### config.mk
export PLATFORM = ihp-sg13g2
export DESIGN_NAME = doodle_vertical_motion_flat
export DESIGN_NICKNAME = d
export VERILOG_FILES = /design/src/rtl/doodle_pkg.sv /design/src/rtl/doodle_vertical_motion_if.sv /design/src/rtl/doodle_vertical_motion_scroll_stepper.sv /design/src/rtl/doodle_vertical_motion.sv /design/src/flat_wrapper.sv
export SDC_FILE = /design/constraint.sdc
export NUM_CORES = 1
export LEC_CHECK = 0
export BUFFER_PORTS_ARGS = -buffer_cell sg13g2_buf_2
export CORE_MARGIN = 20
export CORE_UTILIZATION = 54
export DETAILED_ROUTE_END_ITERATION = 7
export PLACE_DENSITY = 0.78
export SLEW_MARGIN = 10
export SYNTH_ARGS = -nofsm -noshare
export SYNTH_HDL_FRONTEND = slang
export SYNTH_SLANG_ARGS = --single-unit
### constraint.sdc
create_clock -name clk -period 2.2 [get_ports clk]
set_input_delay 0.22 -clock clk [delete_from_list [all_inputs] [get_ports clk]]
set_output_delay 0.22 -clock clk [all_outputs]
set_load 0.05 [all_outputs]
### src/rtl/doodle_pkg.sv
// Shared constants and types for the doodle game blocks (motion, collision observer).
// Latency: n/a (definitions only).
// Backpressure: n/a (definitions only).
package doodle_pkg;

  // Screen geometry; every coordinate in the game fits in COORD_W bits
  localparam int SCREEN_H = 1024;
  localparam int COORD_W  = $clog2(SCREEN_H);

  // Playfield landmarks (y grows downward)
  localparam int EARTH       = 700;
  localparam int DOODLE_H    = 80;
  localparam int SCROLL_LINE = 420;
  localparam int DEATH_Y     = 760;

  // Motion tuning
  localparam int JUMP_V      = 20;
  localparam int V_MAX       = 24;
  localparam int GRAV_DIV    = 2;
  localparam int SCROLL_STEP = 8;

  localparam int V_W = 6;
  localparam int G_W = 4;

  typedef enum logic [1:0] {
    RISE = 2'd0,
    FALL = 2'd1,
    DEAD = 2'd2
  } motion_state_t;

  // a - b, clamped at 0
  function automatic logic [COORD_W-1:0] sat_sub(input logic [COORD_W-1:0] a,
                                                 input logic [COORD_W-1:0] b);
    logic [COORD_W:0] d;
    d = {1'b0, a} - {1'b0, b};
    return d[COORD_W] ? '0 : d[COORD_W-1:0];
  endfunction

  // a + b, clamped at the largest coordinate
  function automatic logic [COORD_W-1:0] sat_add(input logic [COORD_W-1:0] a,
                                                 input logic [COORD_W-1:0] b);
    logic [COORD_W:0] s;
    s = {1'b0, a} + {1'b0, b};
    return s[COORD_W] ? '1 : s[COORD_W-1:0];
  endfunction

endpackage

### src/rtl/doodle_vertical_motion_if.sv
// Bundle between the collision observer / frame timing and the vertical motion engine.
// Latency: n/a (wiring only).
// Backpressure: none; the motion engine consumes inputs only on frame_tick.
interface doodle_vertical_motion_if;
  import doodle_pkg::*;

  logic                         frame_tick;
  logic                         doodle_collision;
  logic                         move_collision;
  logic [1:0][COORD_W-1:0]      ground;
  logic [COORD_W-1:0]           doodle_y;
  logic                         doodle_fall_direction;
  logic [COORD_W-1:0]           scroll_px;
  logic                         scroll_valid;
  logic                         game_over;

  modport master (
    output frame_tick, doodle_collision, move_collision, ground,
    input  doodle_y, doodle_fall_direction, scroll_px, scroll_valid, game_over
  );

  modport slave (
    input  frame_tick, doodle_collision, move_collision, ground,
    output doodle_y, doodle_fall_direction, scroll_px, scroll_valid, game_over
  );

endinterface

### src/rtl/doodle_vertical_motion_scroll_stepper.sv
// Scroll remainder counter: emits at most SCROLL_STEP px per tick until the remainder is drained.
// Latency: step_px/step_en combinational on tick; scroll_px/scroll_valid registered, one cycle later.
// Backpressure: none; a new load discards any remainder still pending.
module scroll_stepper
  import doodle_pkg::*;
(
  input  logic               clk,
  input  logic               rst,
  input  logic               tick,
  input  logic               load,
  input  logic [COORD_W-1:0] load_px,
  output logic               step_en,
  output logic [COORD_W-1:0] step_px,
  output logic [COORD_W-1:0] scroll_px,
  output logic               scroll_valid
);

  localparam logic [COORD_W-1:0] STEP = COORD_W'(SCROLL_STEP);

  logic [COORD_W-1:0] rem_q;

  // A loading tick only arms the remainder; emission starts on the following tick
  always_comb begin
    step_en = tick && !load && (rem_q != '0);
    step_px = '0;
    if (step_en) begin
      step_px = (rem_q > STEP) ? STEP : rem_q;
    end
  end

  // Remainder, last emitted amount and the one-cycle valid pulse
  always_ff @(posedge clk) begin
    if (rst) begin
      rem_q        <= '0;
      scroll_px    <= '0;
      scroll_valid <= 1'b0;
    end else begin
      scroll_valid <= step_en;
      if (load) begin
        rem_q <= load_px;
      end else if (step_en) begin
        rem_q <= rem_q - step_px;
      end
      if (step_en) begin
        scroll_px <= step_px;
      end
    end
  end

endmodule

### src/rtl/doodle_vertical_motion.sv
// Per-frame vertical physics for the doodle: rise/fall integration, relaunch on landing, death, scroll offset.
// Latency: all outputs registered, valid the cycle after frame_tick.
// Backpressure: none; inputs are sampled only on frame_tick and ignored in between.
module doodle_vertical_motion
  import doodle_pkg::*;
(
  input  logic                    clk,
  input  logic                    rst,
  doodle_vertical_motion_if.slave bus
);

  motion_state_t      state_q, state_phys, state_d;
  logic [COORD_W-1:0] y_q, y_phys, y_d;
  logic [V_W-1:0]     v_q, v_d;
  logic [G_W-1:0]     g_q, g_d, g_inc;
  logic               g_wrap;
  logic               fall_q, fall_d;
  logic               over_q, over_d;
  logic               landing;

  logic               step_tick, load, step_en;
  logic [COORD_W-1:0] load_px, step_px, scroll_px;
  logic               scroll_valid;

  logic [COORD_W-1:0] ground_y;
  logic               ground_x_unused;

  assign ground_y        = bus.ground[0];
  assign ground_x_unused = ^bus.ground[1];

  assign g_wrap = (g_q == G_W'(GRAV_DIV - 1));
  assign g_inc  = g_wrap ? '0 : g_q + G_W'(1);

  // Physics step: integrate velocity/gravity or relaunch on a landing
  always_comb begin
    state_phys = state_q;
    y_phys     = y_q;
    v_d        = v_q;
    g_d        = g_q;
    fall_d     = fall_q;
    landing    = 1'b0;
    if (bus.frame_tick) begin
      unique case (state_q)
        RISE: begin
          y_phys = sat_sub(y_q, COORD_W'(v_q));
          g_d    = g_inc;
          if (g_wrap) begin
            v_d = v_q - V_W'(1);
          end
          if (v_d == '0) begin
            state_phys = FALL;
            fall_d     = 1'b1;
            g_d        = '0;
          end
        end
        FALL: begin
          if (bus.doodle_collision) begin
            landing    = 1'b1;
            y_phys     = sat_sub(ground_y, COORD_W'(DOODLE_H));
            v_d        = V_W'(JUMP_V);
            g_d        = '0;
            state_phys = RISE;
            fall_d     = 1'b0;
          end else begin
            y_phys = sat_add(y_q, COORD_W'(v_q));
            g_d    = g_inc;
            if (g_wrap) begin
              v_d = (v_q >= V_W'(V_MAX)) ? V_W'(V_MAX) : v_q + V_W'(1);
            end
          end
        end
        default: ;
      endcase
    end
  end

  // Scroll offset goes on top of the physics result; death is judged on the final y
  always_comb begin
    y_d     = y_phys;
    state_d = state_phys;
    over_d  = over_q;
    if (step_en) begin
      y_d = sat_add(y_phys, step_px);
    end
    if (bus.frame_tick && (state_q == FALL) && !landing && (y_d >= COORD_W'(DEATH_Y))) begin
      state_d = DEAD;
      over_d  = 1'b1;
    end
  end

  assign step_tick = bus.frame_tick && (state_q != DEAD);
  assign load      = landing && bus.move_collision;
  assign load_px   = sat_sub(COORD_W'(SCROLL_LINE), ground_y);

  scroll_stepper u_scroll (
    .clk          (clk),
    .rst          (rst),
    .tick         (step_tick),
    .load         (load),
    .load_px      (load_px),
    .step_en      (step_en),
    .step_px      (step_px),
    .scroll_px    (scroll_px),
    .scroll_valid (scroll_valid)
  );

  // Motion state register; reset leaves the doodle standing on the floor, falling
  always_ff @(posedge clk) begin
    if (rst) begin
      state_q <= FALL;
    end else begin
      state_q <= state_d;
    end
  end

  // Position, velocity, gravity phase and status flags
  always_ff @(posedge clk) begin
    if (rst) begin
      y_q    <= COORD_W'(EARTH - DOODLE_H);
      v_q    <= '0;
      g_q    <= '0;
      fall_q <= 1'b1;
      over_q <= 1'b0;
    end else begin
      y_q    <= y_d;
      v_q    <= v_d;
      g_q    <= g_d;
      fall_q <= fall_d;
      over_q <= over_d;
    end
  end

  assign bus.doodle_y              = y_q;
  assign bus.doodle_fall_direction = fall_q;
  assign bus.scroll_px             = scroll_px;
  assign bus.scroll_valid          = scroll_valid;
  assign bus.game_over             = over_q;

endmodule

### src/flat_wrapper.sv
// flat-port wrapper written by rule: the top's interface ports become plain ports
module doodle_vertical_motion_flat import doodle_pkg::*;
  (clk, rst, bus_frame_tick, bus_doodle_collision, bus_move_collision, bus_ground, bus_doodle_y, bus_doodle_fall_direction, bus_scroll_px, bus_scroll_valid, bus_game_over);
  doodle_vertical_motion_if bus_i ();
  input  logic clk;
  input  logic rst;
  input wire logic [$bits(bus_i.frame_tick)-1:0] bus_frame_tick;
  input wire logic [$bits(bus_i.doodle_collision)-1:0] bus_doodle_collision;
  input wire logic [$bits(bus_i.move_collision)-1:0] bus_move_collision;
  input wire logic [$bits(bus_i.ground)-1:0] bus_ground;
  output wire logic [$bits(bus_i.doodle_y)-1:0] bus_doodle_y;
  output wire logic [$bits(bus_i.doodle_fall_direction)-1:0] bus_doodle_fall_direction;
  output wire logic [$bits(bus_i.scroll_px)-1:0] bus_scroll_px;
  output wire logic [$bits(bus_i.scroll_valid)-1:0] bus_scroll_valid;
  output wire logic [$bits(bus_i.game_over)-1:0] bus_game_over;
  assign bus_i.frame_tick = bus_frame_tick;
  assign bus_i.doodle_collision = bus_doodle_collision;
  assign bus_i.move_collision = bus_move_collision;
  assign bus_i.ground = bus_ground;
  assign bus_doodle_y = bus_i.doodle_y;
  assign bus_doodle_fall_direction = bus_i.doodle_fall_direction;
  assign bus_scroll_px = bus_i.scroll_px;
  assign bus_scroll_valid = bus_i.scroll_valid;
  assign bus_game_over = bus_i.game_over;
  doodle_vertical_motion u_core (.clk(clk), .rst(rst), .bus(bus_i));
endmodule
# --- Word level (Yosys, flattened, before mapping) ---
# Index checks and enable logic that the tools add are counted.
word_totals:
  reg_bits: 45
  out_inout_bits: 23
op_classes:
  addsub: 9
  magnitude_cmp: 3
  eq_ne: 8
  mux: 35
  n_reduce_logical: 20
ops:
  columns: ["operator", "n"]
  rows:
  - ["two-way mux 10 bit", 12]
  - ["two-way mux 6 bit", 6]
  - ["one-hot mux 10 bit (2 select lines)", 1]
  - ["two-way mux 4 bit", 3]
  - ["one-hot mux 6 bit (2 select lines)", 1]
  - ["adder 10 x 10 -> 11 bit", 1]
  - ["adder 10 x 6 -> 11 bit", 1]
  - ["subtractor 10 x 6 -> 11 bit", 1]
  - ["subtractor 10 x 7 -> 11 bit, second input constant", 1]
  - ["subtractor 9 x 10 -> 11 bit, first input constant", 1]
  - ["greater-or-equal comparator 10 bit, second input constant", 1]
  - ["> comparator 10 x 4 -> 1 bit, second input constant", 1]
  - ["nonzero test 10 bit", 1]
  - ["subtractor 10 bit", 1]
  - ["two-way mux 2 bit", 4]
  - ["one-hot mux 4 bit (2 select lines)", 1]
  - ["AND reduction 4 bit", 2]
  - ["logical AND 1 bit", 7]
  - ["adder 6 x 1 -> 6 bit, second input constant", 1]
  - ["greater-or-equal comparator 6 x 5 -> 1 bit, second input constant", 1]
  - ["logical NOT 6 bit", 1]
  - ["nonzero test 2 bit", 3]
  - ["subtractor 6 x 1 -> 6 bit, second input constant", 1]
  - ["two-way mux 1 bit", 5]
  - ["15 further kinds", 17]

# --- Depth between registers and ports, before layout ---
# Gate-level depths: netlist (run 1).
logic_depth:
  word_depth: 15
  mapped_depth: 15
  ltp_nobuf: 11

# --- Modules after synthesis ---
# From an unflattened synthesis (run 1), not the netlist that was laid out.
hier_totals:
  hier_cells: 642
  hier_area_um2: 7973.7
by_module_without_submodules:
  columns: ["module", "n_inst", "cells_per_inst", "area_per_inst_um2", "seq_area_each_um2"]
  rows:
  - ["doodle_vertical_motion", 1, 529, 6362.7, 1175.7]
  - ["scroll_stepper", 1, 113, 1611.0, 734.8]

# --- Worst setup path before layout (run 1) ---
# OpenSTA, ideal clock, no wires.
synth_timing:
  path_kind: "reg-to-reg"
  start: "register u_core.y_q[1], in the netlist u_core.bus.doodle_y[1]"
  end: "register u_core.y_q[7], in the netlist u_core.bus.doodle_y[7]"
  t_arrival_ns: 2.209
  required_time_ns: 2.078
  setup_slack_ns: -0.131
  stages_incl_launch_ff: 15
  path_buffers: 3
  synth_period_minus_slack_ns: 2.331
  cell_sequence: "dfrbpq_1 > buf_8 > a22oi_1 > o21ai_1 > nand3_1 > buf_4 > a221oi_1 > buf_4 > a21o_2 > nor2b_2 > nand3_1 > a21o_2 > a221oi_1 > and2_1 > mux2_1"
synth_between:
  elab_chain_len: 8
  word_cells_on_any_way: 10
synth_lines:
  columns: ["element", "line", "rtl"]
  rows:
  - ["start: declaration", "doodle_vertical_motion.sv:13", "logic [COORD_W-1:0] y_q, y_phys, y_d;"]
  - ["start signal: assignment", "doodle_vertical_motion.sv:119", "y_q <= COORD_W'(EARTH - DOODLE_H);"]
  - ["start signal: assignment", "doodle_vertical_motion.sv:125", "y_q <= y_d;"]
  - ["adder 10 x 6 -> 11 bit", "doodle_pkg.sv:43", "s = {1'b0, a} + {1'b0, b};"]
  - ["two-way mux 10 bit", "doodle_pkg.sv:44", "return s[COORD_W] ? '1 : s[COORD_W-1:0];"]
  - ["two-way mux 10 bit", "doodle_vertical_motion.sv:57", "if (bus.doodle_collision) begin"]
  - ["one-hot mux 10 bit (2 select lines)", "doodle_vertical_motion.sv:43", "unique case (state_q)"]
  - ["two-way mux 10 bit *", "doodle_vertical_motion.sv:42", "if (bus.frame_tick) begin"]
  - ["adder 10 x 10 -> 11 bit", "doodle_pkg.sv:43", null]
  - ["two-way mux 10 bit", "doodle_pkg.sv:44", null]
  - ["two-way mux 10 bit *", "doodle_vertical_motion.sv:82", "if (step_en) begin"]
# Every way passes the cells marked *; elsewhere a longest branch is shown, timed or not.
# A chain may end at the register's enable or synchronous reset.

# --- Final worst setup path (run 1) ---
# Ends and elaborated chain as after synthesis.

==> reports/results.tsv, run 1 <==
metric	value	unit
cts_buffer_depth	2	
synthTopCellsByArea	dfrbpq_1 28%, a21oi_1 7.0%, o21ai_1 6.1%	
dr.pass1.iters	4	
pin_count	48	
timing.rr.start	u_core.bus.doodle_y[1]	
tightest_slew	484	ps
nNetsFinal	671	
syn_inst	532	
gr-total-overflow	0	
syn_area	0.00671	sq mm
ys.flop_type	dfrbpq_1	
areaGrowthSynthToFinish	13.8	%
drc_errors	0	
crit_fanout	6	
hold_depth	3	
yosysTopAreaCell	dfrbpq_1	
ys_ff_latch	39	
holdWs	243	ps
grt_pass1_wl	23.8	mm
gp_congestion	0.511	
path_clk_slew	50	ps
worst_slack	25.0	ps
crit_type	reg -> reg	
cts.sinks	39	
hold_viol	0	
grt_usage	8.81	%
root_buffer	buf_4	
dieArea	0.0229	sq mm
dp.final_hpwl	12.2	mm
num_tap_cells	0	
route.metal4.wl	1.35	mm
setup_viol	0	
wl	15.5	mm
antenna_found_initial	0	
r2r-end	u_core.bus.doodle_y[7]	
cts_hold_buf	0	
die_y	151	um
worstPathRequired	2310	ps
vdd_drop_max	3.55	mV
yosysSeqAreaShare	28.5	%
drv_fanout	0	
ant_nets	0	
status	complete, no violations	
htreeDepth	3	
placed_cell_area	0.00723	sq mm
port_buffers	31	
max_slew_margin	80.7	%
wire_per_inst	23.8	um
drtIter0Drc	352	
cts_tree	built	
wl_metal3	6.70	mm
synth_top_area_share	28.5	%
cellLeakagePower	276	nW
place_ws	14.4	ps
hp-class	in -> reg	
whs_endpoint	u_core.u_scroll.rem_q[0]	
rows	28	
worstSkewPairLatency	230	ps
drive_gt1_share	12.6	%
arrival	2290	ps
wl_metal2	7.38	mm
grt_max_degree	9	
fmax	0.460	GHz
n_fill_cell	693	
skew	6.16	ps
rsz0062_at_grt	yes	
crit_path_start	u_core.bus.doodle_y[1]	
diodes	0	
cp-start-kind	flip-flop	
hold_start	bus_ground[0]	
slew_viol_final	0	
end_kind	flip-flop	
finalCriticalPeriod	2180	ps
core-area	0.0117	sq mm
r2r_cells	12	
fin_area	0.00763	sq mm
start_util	57.1	%
ys_types	39	
ff2ff_setup_slack	20	ps
layout_commonest_cell	buf_1	
grt_pass1_vias	3951	
drv_cap	0	
dieWidth	151	um
finalCritPeriodShare	98.9	%
synth_warnings	1	
post_synth.cell_area_avg	12.6	sq um
avgViaCountPerCell	6.49	
mostFrequentLayoutCells	61 x buf_1, 50 x nor2_1, 50 x nand2_1, 50 x a21oi_1, 45 x o21ai_1	
cts_buffers	9	
p_per_area	358	mW/mm^2
vias	4219	
fin_setup_tns	0	ps
## per-stage QoR
step	util (%)	power (W)	cells
2_1_floorplan	-	0.00207	575
3_3_place_gp	61.6	0.00229	616
3_5_place_dp	61.6	0.00232	616
4_1_cts	63.3	0.00267	632
5_1_grt	65.0	0.00288	650
6_report	65.0	0.00273	650
## Yosys cell counts, types with 4 or more instances
library cell / count
nor3_1: 23
buf_8: 4
nand3b_1: 6
nand2b_1: 17
nand4_1: 8
a21oi_1: 52
buf_1: 22
a21o_1: 18
dfrbpq_1: 39
a22oi_1: 17
or2_1: 8
xor2_1: 7
xnor2_1: 17
o21ai_1: 45
and2_1: 16
mux2_1: 5
inv_1: 21
nor2_1: 52
and3_1: 4
buf_4: 10
buf_2: 4
nand3_1: 24
nand2_1: 51
a221oi_1: 15
nor2b_1: 18
nor4_1: 12
## state kept, by name, summed over array words and instances, names as in the netlist
register and count:
u_core.bus.doodle_fall_direction 1, u_core.bus.doodle_y 10, u_core.bus.game_over 1, u_core.g_q 4, u_core.state_q 2, u_core.u_scroll.rem_q 10, u_core.u_scroll.scroll_px 4, u_core.u_scroll.scroll_valid 1
u_core.v_q 6
## layout make-up
type | instances | area, sq um | area share, %
inverter | 22 | 122 | 1.59
multi-input combinational | 429 | 4280 | 56.1
clock inverter | 1 | 5.44 | 0.0713
clock buffer | 14 | 167 | 2.19
sequential | 39 | 1920 | 25.2
tie | 45 | 327 | 4.28
timing repair buffer | 100 | 811 | 10.6
## per-layer routing
metal	vias up	part of all wire, %	global-route usage [%]
Metal1	2083	-	-
Metal2	1923	48	22.3
Metal3	211	43	13.6
Metal4	2	8.7	0.415
Metal5	-	0.23	0
## how the worst max path moves through the flow
stage | to | cells after the start
finish | u_core.bus.doodle_y[7] | 12
global placement | u_core.bus.game_over | 12
global route | u_core.bus.doodle_y[3] | 13
CTS | u_core.bus.doodle_y[7] | 12
detailed placement | u_core.bus.doodle_y[0] | 12
floorplan | u_core.bus.doodle_y[7] | 14
## report_power, final
group	internal, W	total, W	switching [W]
clock	0.000177	0.000350	0.000173
combinational	0.000463	0.00119	0.000730
sequential	0.00111	0.00119	0.0000827
## cells by family (layout without fill, tap and decap cells)
| logic type | after synthesis | in the layout | share of synthesized area (%) |
|---|---|---|---|
| simple gates | 249 | 249 | 32.7 |
| mux | 6 | 6 | 1.92 |
| buf+inv | 62 | 137 | 8.31 |
| xor+xnor | 24 | 24 | 5.20 |
| flops | 39 | 39 | 28.5 |
| compound gates | 150 | 150 | 23.2 |
| other cells | 2 | 45 | 0.216 |
## repair_timing
| action | CTS | global route |
|---|---|---|
| setup buffers | 1 | 18 |
| gates resized for setup | 1 | 24 |
| setup endpoints to repair | 2 | 13 |
| pin swaps | 1 | 25 |
## critical path: stages (launching register included)
cell,delay (ps)
dfrbpq_2,230
a22oi_1,120
o21ai_1,210
nand3_1,160
a221oi_1,170
buf_2,150
a21o_2,130
nor2b_2,100
nand3_1,110
a21o_2,190
a221oi_1,180
and2_1,150
mux2_1,160
No activity file was read; power rests on OpenSTA's default activity.
==> inputs of run 2 (changes only) <==
--- a/config.mk
+++ b/config.mk
@@ -9,6 +9,7 @@
 export CORE_MARGIN = 20
 export CORE_UTILIZATION = 54
 export DETAILED_ROUTE_END_ITERATION = 7
+export GPL_TIMING_DRIVEN = 1
 export PLACE_DENSITY = 0.78
 export SLEW_MARGIN = 10
 export SYNTH_ARGS = -nofsm -noshare
==> constraint.sdc (replaced) <==
create_clock -name clk -period 1.75 [get_ports clk]
set_input_delay 0.175 -clock clk [delete_from_list [all_inputs] [get_ports clk]]
set_output_delay 0.175 -clock clk [all_outputs]
set_load 0.05 [all_outputs]
==> run 2 against run 1 <==
Effect of this change: the run now ends with setup timing unresolved; design area rose by 15%; routed wire length increased by 18%; clock power is 33% higher; sequential share of layout area shrank 3.2 points; sequential power rose by 24%; critical path depth increased by 1; utilization grew 9.4 points; clock-buffer cell count up 1; highest routed layer unchanged.
==> reports/results.tsv, run 2 (synthesized netlist as in run 1, its figures left out) <==
metric	value	unit
place_ws	-348	ps
worstSkewPairLatency	230	ps
p_comb_share	49.7	%
ant_nets	0	
htreeDepth	3	
cts_hold_buf	0	
p_per_area	440	mW/mm^2
end_kind	flip-flop	
skew	5.94	ps
p_int	0.00240	W
wire_per_inst	23.2	um
grt_pass1_vias	4515	
dp_cells	739	
cts_tree	built	
seq_power_share	38.2	%
die_y	151	um
cts_buffers	9	
drc_errors	0	
n_fill_cell	597	
cp-start-kind	flip-flop	
fin_cells	785	
drv_fanout	0	
pin_count	48	
switchingPower	0.00144	W
crit_type	reg -> reg	
max_slew_margin	84.2	%
vdd_drop_max	9.23	mV
dieArea	0.0229	sq mm
avgViaCountPerCell	6.27	
crit_fanout	7	
drive_gt1_share	13.6	%
diodes	0	
num_tap_cells	0	
vias	4922	
path_clk_slew	50	ps
wl_metal2	8.58	mm
tightest_slew	396	ps
layout_commonest_cell	buf_1	
drtIter0Drc	413	
arrival	2350	ps
worstPathRequired	1870	ps
areaGrowthSynthToFinish	30.3	%
grt_pass1_wl	27.7	mm
wl_metal3	7.50	mm
wl	18.2	mm
nNetsFinal	805	
mostFrequentLayoutCells	184 x buf_1, 54 x buf_2, 49 x nor2_1	
route.metal4.wl	2.01	mm
cellLeakagePower	228	nW
metal2_usage	26.1	%
grt_max_degree	9	
finalCriticalPeriod	2230	ps
antenna_found_initial	0	
dieWidth	151	um
power.share.clock	12.1	%
use_metal3	15.3	%
setup_viol	13	
fin_area	0.00874	sq mm
placed_cell_area	0.00818	sq mm
rows	28	
rsz0062_at_grt	yes	
hp-class	in -> reg	
use_metal4	0.849	%
grt_usage	10.2	%
gr-total-overflow	0	
worst_slack	-481	ps
cts_buffer_depth	2	
fmax	0.448	GHz
hold_viol	0	
p_total	0.00384	W
netSwitchingFraction	37.4	%
finalCritPeriodShare	127	%
drv_cap	0	
gp_congestion	0.533	
violations	setup timing	
slew_viol_final	0	
status	complete, but fails checks	
core-area	0.0117	sq mm
cts.sinks	39	
start_util	57.1	%
dr.pass1.iters	5	
root_buffer	buf_4	
port_buffers	31	
dp.final_hpwl	14.2	mm
busiest_layer	Metal2	
-- run 2: metal layers --
metal	part of all wire (%)	up-vias
Metal5	0.51	-
Metal4	11	14
Metal3	41	329
Metal1	-	2362
Metal2	47	2217
-- run 2: power groups by stage --
| stage | registers (W) | logic, W | clock network, W |
|---|---|---|---|
| 6_report | 0.00147 | 0.00191 | 0.000464 |
| 3_3_place_gp | 0.00147 | 0.00165 | 0 |
| 4_1_cts | 0.00147 | 0.00178 | 0.000477 |
| 3_5_place_dp | 0.00148 | 0.00171 | 0 |
| 5_1_grt | 0.00148 | 0.00204 | 0.000513 |
| 2_1_floorplan | 0.00156 | 0.00104 | 0 |
-- run 2: stage by stage --
step	hold WS, ps	utilization (%)	TNS, ps
after global placement	271	69.7	-2430
after global routing	151	74.4	-5740
after detailed placement	276	69.7	-3860
after CTS	157	73.1	-3120
final	179	74.4	-4750
after floorplan	254	-	-4220
-- run 2: final timing paths --
check,startpoint,depth (start not counted),slack (ps),end
setup / recovery,u_core.v_q[1],13,-480,u_core.state_q[0]
hold / removal,bus_ground[0],3,180,u_core.u_scroll.rem_q[0]
setup reg to reg,u_core.v_q[1],13,-480,u_core.state_q[0]
hold reg to reg,u_core.u_scroll.rem_q[9],2,290,u_core.u_scroll.rem_q[9]
-- run 2: critical path, stage by stage (launching register included) --
cell	delay, ps
dfrbpq_2	220
nand2b_1	120
a21o_1	150
buf_2	90
a221oi_1	160
o21ai_1	130
a21o_1	180
a21o_1	140
a221oi_1	160
buf_2	130
buf_1	80
nand4_1	150
o21ai_1	220
mux2_1	210
-- run 2: repair_timing --
action                                  in CTS  in global routing
endpoints found under the setup margin      13                 15
pin swaps                                   25                 23
setup buffers                               17                 14
hold endpoints to repair                     0                  0
gates resized for setup                     19                 13
-- run 2: final cells by class --
cell class              instances  area (sq um)  share of cell area (%)
inverters                      22           122                    1.39
repair buffers                234          1830                    20.9
clock inverters                 1          5.44                  0.0623
flip-flops and latches         39          1920                    22.0
clock buffers                  15           174                    1.99
tie cells                      45           327                    3.74
multi-input cells             429          4360                    49.9
==> inputs of run 3 (changes only) <==
--- a/config.mk
+++ b/config.mk
@@ -7,10 +7,11 @@
 export LEC_CHECK = 0
 export BUFFER_PORTS_ARGS = -buffer_cell sg13g2_buf_2
 export CORE_MARGIN = 20
-export CORE_UTILIZATION = 54
+export CORE_UTILIZATION = 61
+export CTS_BUF_LIST = sg13g2_buf_8
 export DETAILED_ROUTE_END_ITERATION = 7
 export GPL_TIMING_DRIVEN = 1
-export PLACE_DENSITY = 0.78
+export PLACE_DENSITY = 0.84
 export SLEW_MARGIN = 10
 export SYNTH_ARGS = -nofsm -noshare
 export SYNTH_HDL_FRONTEND = slang
==> constraint.sdc (replaced) <==
create_clock -name clk -period 2.6 [get_ports clk]
set_input_delay 0.26 -clock clk [delete_from_list [all_inputs] [get_ports clk]]
set_output_delay 0.26 -clock clk [all_outputs]
set_load 0.05 [all_outputs]
==> run 3 against run 2 <==
Effect of this change: utilization is 5.9 points lower; register-to-register slack better by 660 ps; clock-buffer cell count is 6 lower; highest routed layer unchanged; the run now ends clean; largest power group is now registers; via count is 17% lower; critical path depth is 1 lower; first-iteration DRC count is 28% lower; cell count is 22% lower; sequential power is 31% lower; flip-flop and latch count stayed put; global-route usage is 0.67 points lower.
==> reports/results.tsv, run 3 (synthesized netlist as in run 1, its figures left out) <==
metric	value	unit
skew	4.37	ps
drv_cap	0	
hold_viol	0	
gr-total-overflow	0	
die_y	145	um
path_clk_slew	30	ps
drv_fanout	0	
root_buffer	buf_8	
rows	27	
crit_fanout	7	
cts_buffers	9	
mostFrequentLayoutCells	52 x nor2_1, 52 x a21oi_1, 51 x nand2_1	
finalCritPeriodShare	93.2	%
crit_path_frequent_cell	a221oi_1	
crit_type	reg -> reg	
dr.pass1.iters	4	
wl	14.8	mm
dp.final_hpwl	11.9	mm
setup_viol	0	
timing.rr.start	u_core.bus.doodle_y[5]	
crit_path_end	u_core.bus.doodle_y[7]	
route.metal4.wl	1.29	mm
pin_count	48	
dieArea	0.0210	sq mm
fmax	0.413	GHz
areaGrowthSynthToFinish	9.17	%
cts_buffer_depth	2	
cp_slowest_stage_delay	280	ps
worstSkewPairLatency	170	ps
grt_max_degree	9	
crit_slowest_cell	a221oi_1	
core-area	0.0107	sq mm
num_tap_cells	0	
antenna_found_initial	0	
gp_congestion	0.505	
final_util	68.6	%
htreeDepth	3	
fin_setup_tns	0	ps
grt_pass1_wl	23.4	mm
arrival	2480	ps
p_total	0.00238	W
dieWidth	145	um
worstPathRequired	2650	ps
max_slew_margin	80.0	%
path_cells	buf_1 > nand2b_1 > a21oi_1 > a221oi_1 > o21ai_1 > a21o_1 > o21ai_1 > a221oi_1 > a21o_2 > a221oi_1 > and2_1 > mux2_1	
end_kind	flip-flop	
wl_metal2	7.19	mm
drtIter0Drc	297	
ff2ff_setup_slack	180	ps
hold_depth	2	
ctsResizeCount	0	
drive_gt1_share	8.37	%
status	complete, no violations	
p_per_area	325	mW/mm^2
cp-start-kind	flip-flop	
grt_usage	9.55	%
finalCriticalPeriod	2420	ps
vias	4071	
cellLeakagePower	232	nW
placed_cell_area	0.00710	sq mm
fin_area	0.00732	sq mm
slew_viol_final	0	
cts_tree	built	
avgViaCountPerCell	6.68	
hp-class	reg -> reg	
r2r-end	u_core.bus.doodle_y[7]	
grt_pass1_vias	3848	
ant_nets	0	
tightest_slew	503	ps
start_util	62.8	%
rsz0062_at_grt	no	
diodes	0	
vdd_drop_max	4.54	mV
drc_errors	0	
crit_path_start	u_core.bus.doodle_y[5]	
r2r_cells	12	
cts.sinks	39	
cts_hold_buf	0	
wire_per_inst	24.3	um
wl_metal3	6.24	mm
nNetsFinal	635	
port_buffers	31	
cts_setup_buffers	0	
## run 3: cell count changes in the layout (fill, tap and decap cells not counted), sizes merged
cell / previous run / this run
buf: 249 / 73
## run 3: layout make-up
type                            instances  area, sq um
Clock buffer                            9          212
Fill cell                             592         3360
Sequential cell                        39         1910
Inverter                               22          122
Multi-Input combinational cell        429         4220
Tie cell                               45          327
Clock inverter                          1         5.44
Timing Repair Buffer                   64          521
## run 3: how the worst min path moves through the flow
| stage | start | end | slack [ps] |
|---|---|---|---|
| final | u_core.u_scroll.rem_q[9] | u_core.u_scroll.rem_q[9] | 280 |
| after floorplan | u_core.u_scroll.rem_q[9] | u_core.u_scroll.rem_q[9] | 250 |
| after CTS | u_core.u_scroll.rem_q[9] | u_core.u_scroll.rem_q[9] | 290 |
| after detailed placement | u_core.u_scroll.rem_q[9] | u_core.u_scroll.rem_q[9] | 280 |
| after global placement | u_core.u_scroll.rem_q[9] | u_core.u_scroll.rem_q[9] | 270 |
| after global routing | u_core.bus.game_over | u_core.bus.game_over | 300 |
## run 3: where the power goes
part | internal (W) | switching [W]
clock | 0.000255 | 0.000164
sequential | 0.000938 | 0.0000724
combinational | 0.000349 | 0.000598
## run 3: stage by stage
| step | std cells | setup slack, ps | hold WS (ps) |
|---|---|---|---|
| after floorplan | 575 | 269 | 254 |
| after global placement | 599 | 295 | 267 |
| after detailed placement | 599 | 205 | 280 |
| after CTS | 609 | 194 | 288 |
| after global routing | 609 | 10.8 | 295 |
| final | 609 | 176 | 283 |
## run 3: routing by layer
layer / part of all wire, % / vias up / track usage [%]
Metal2: 49 / 1834 / 24.8
Metal5: 0.37 / - / 0
Metal1: - / 2010 / -
Metal4: 8.8 / 6 / 0.461
Metal3: 42 / 221 / 14.3
## run 3: worst max-delay path, delay by kind of cell, from the launching register on
kind	cells	cell delay, ps
AO/OA/AOI/OAI	8	1410
buffers and inverters	1	180
flip-flops	1	210
multiplexers	1	160
AND/OR/NAND/NOR	2	350
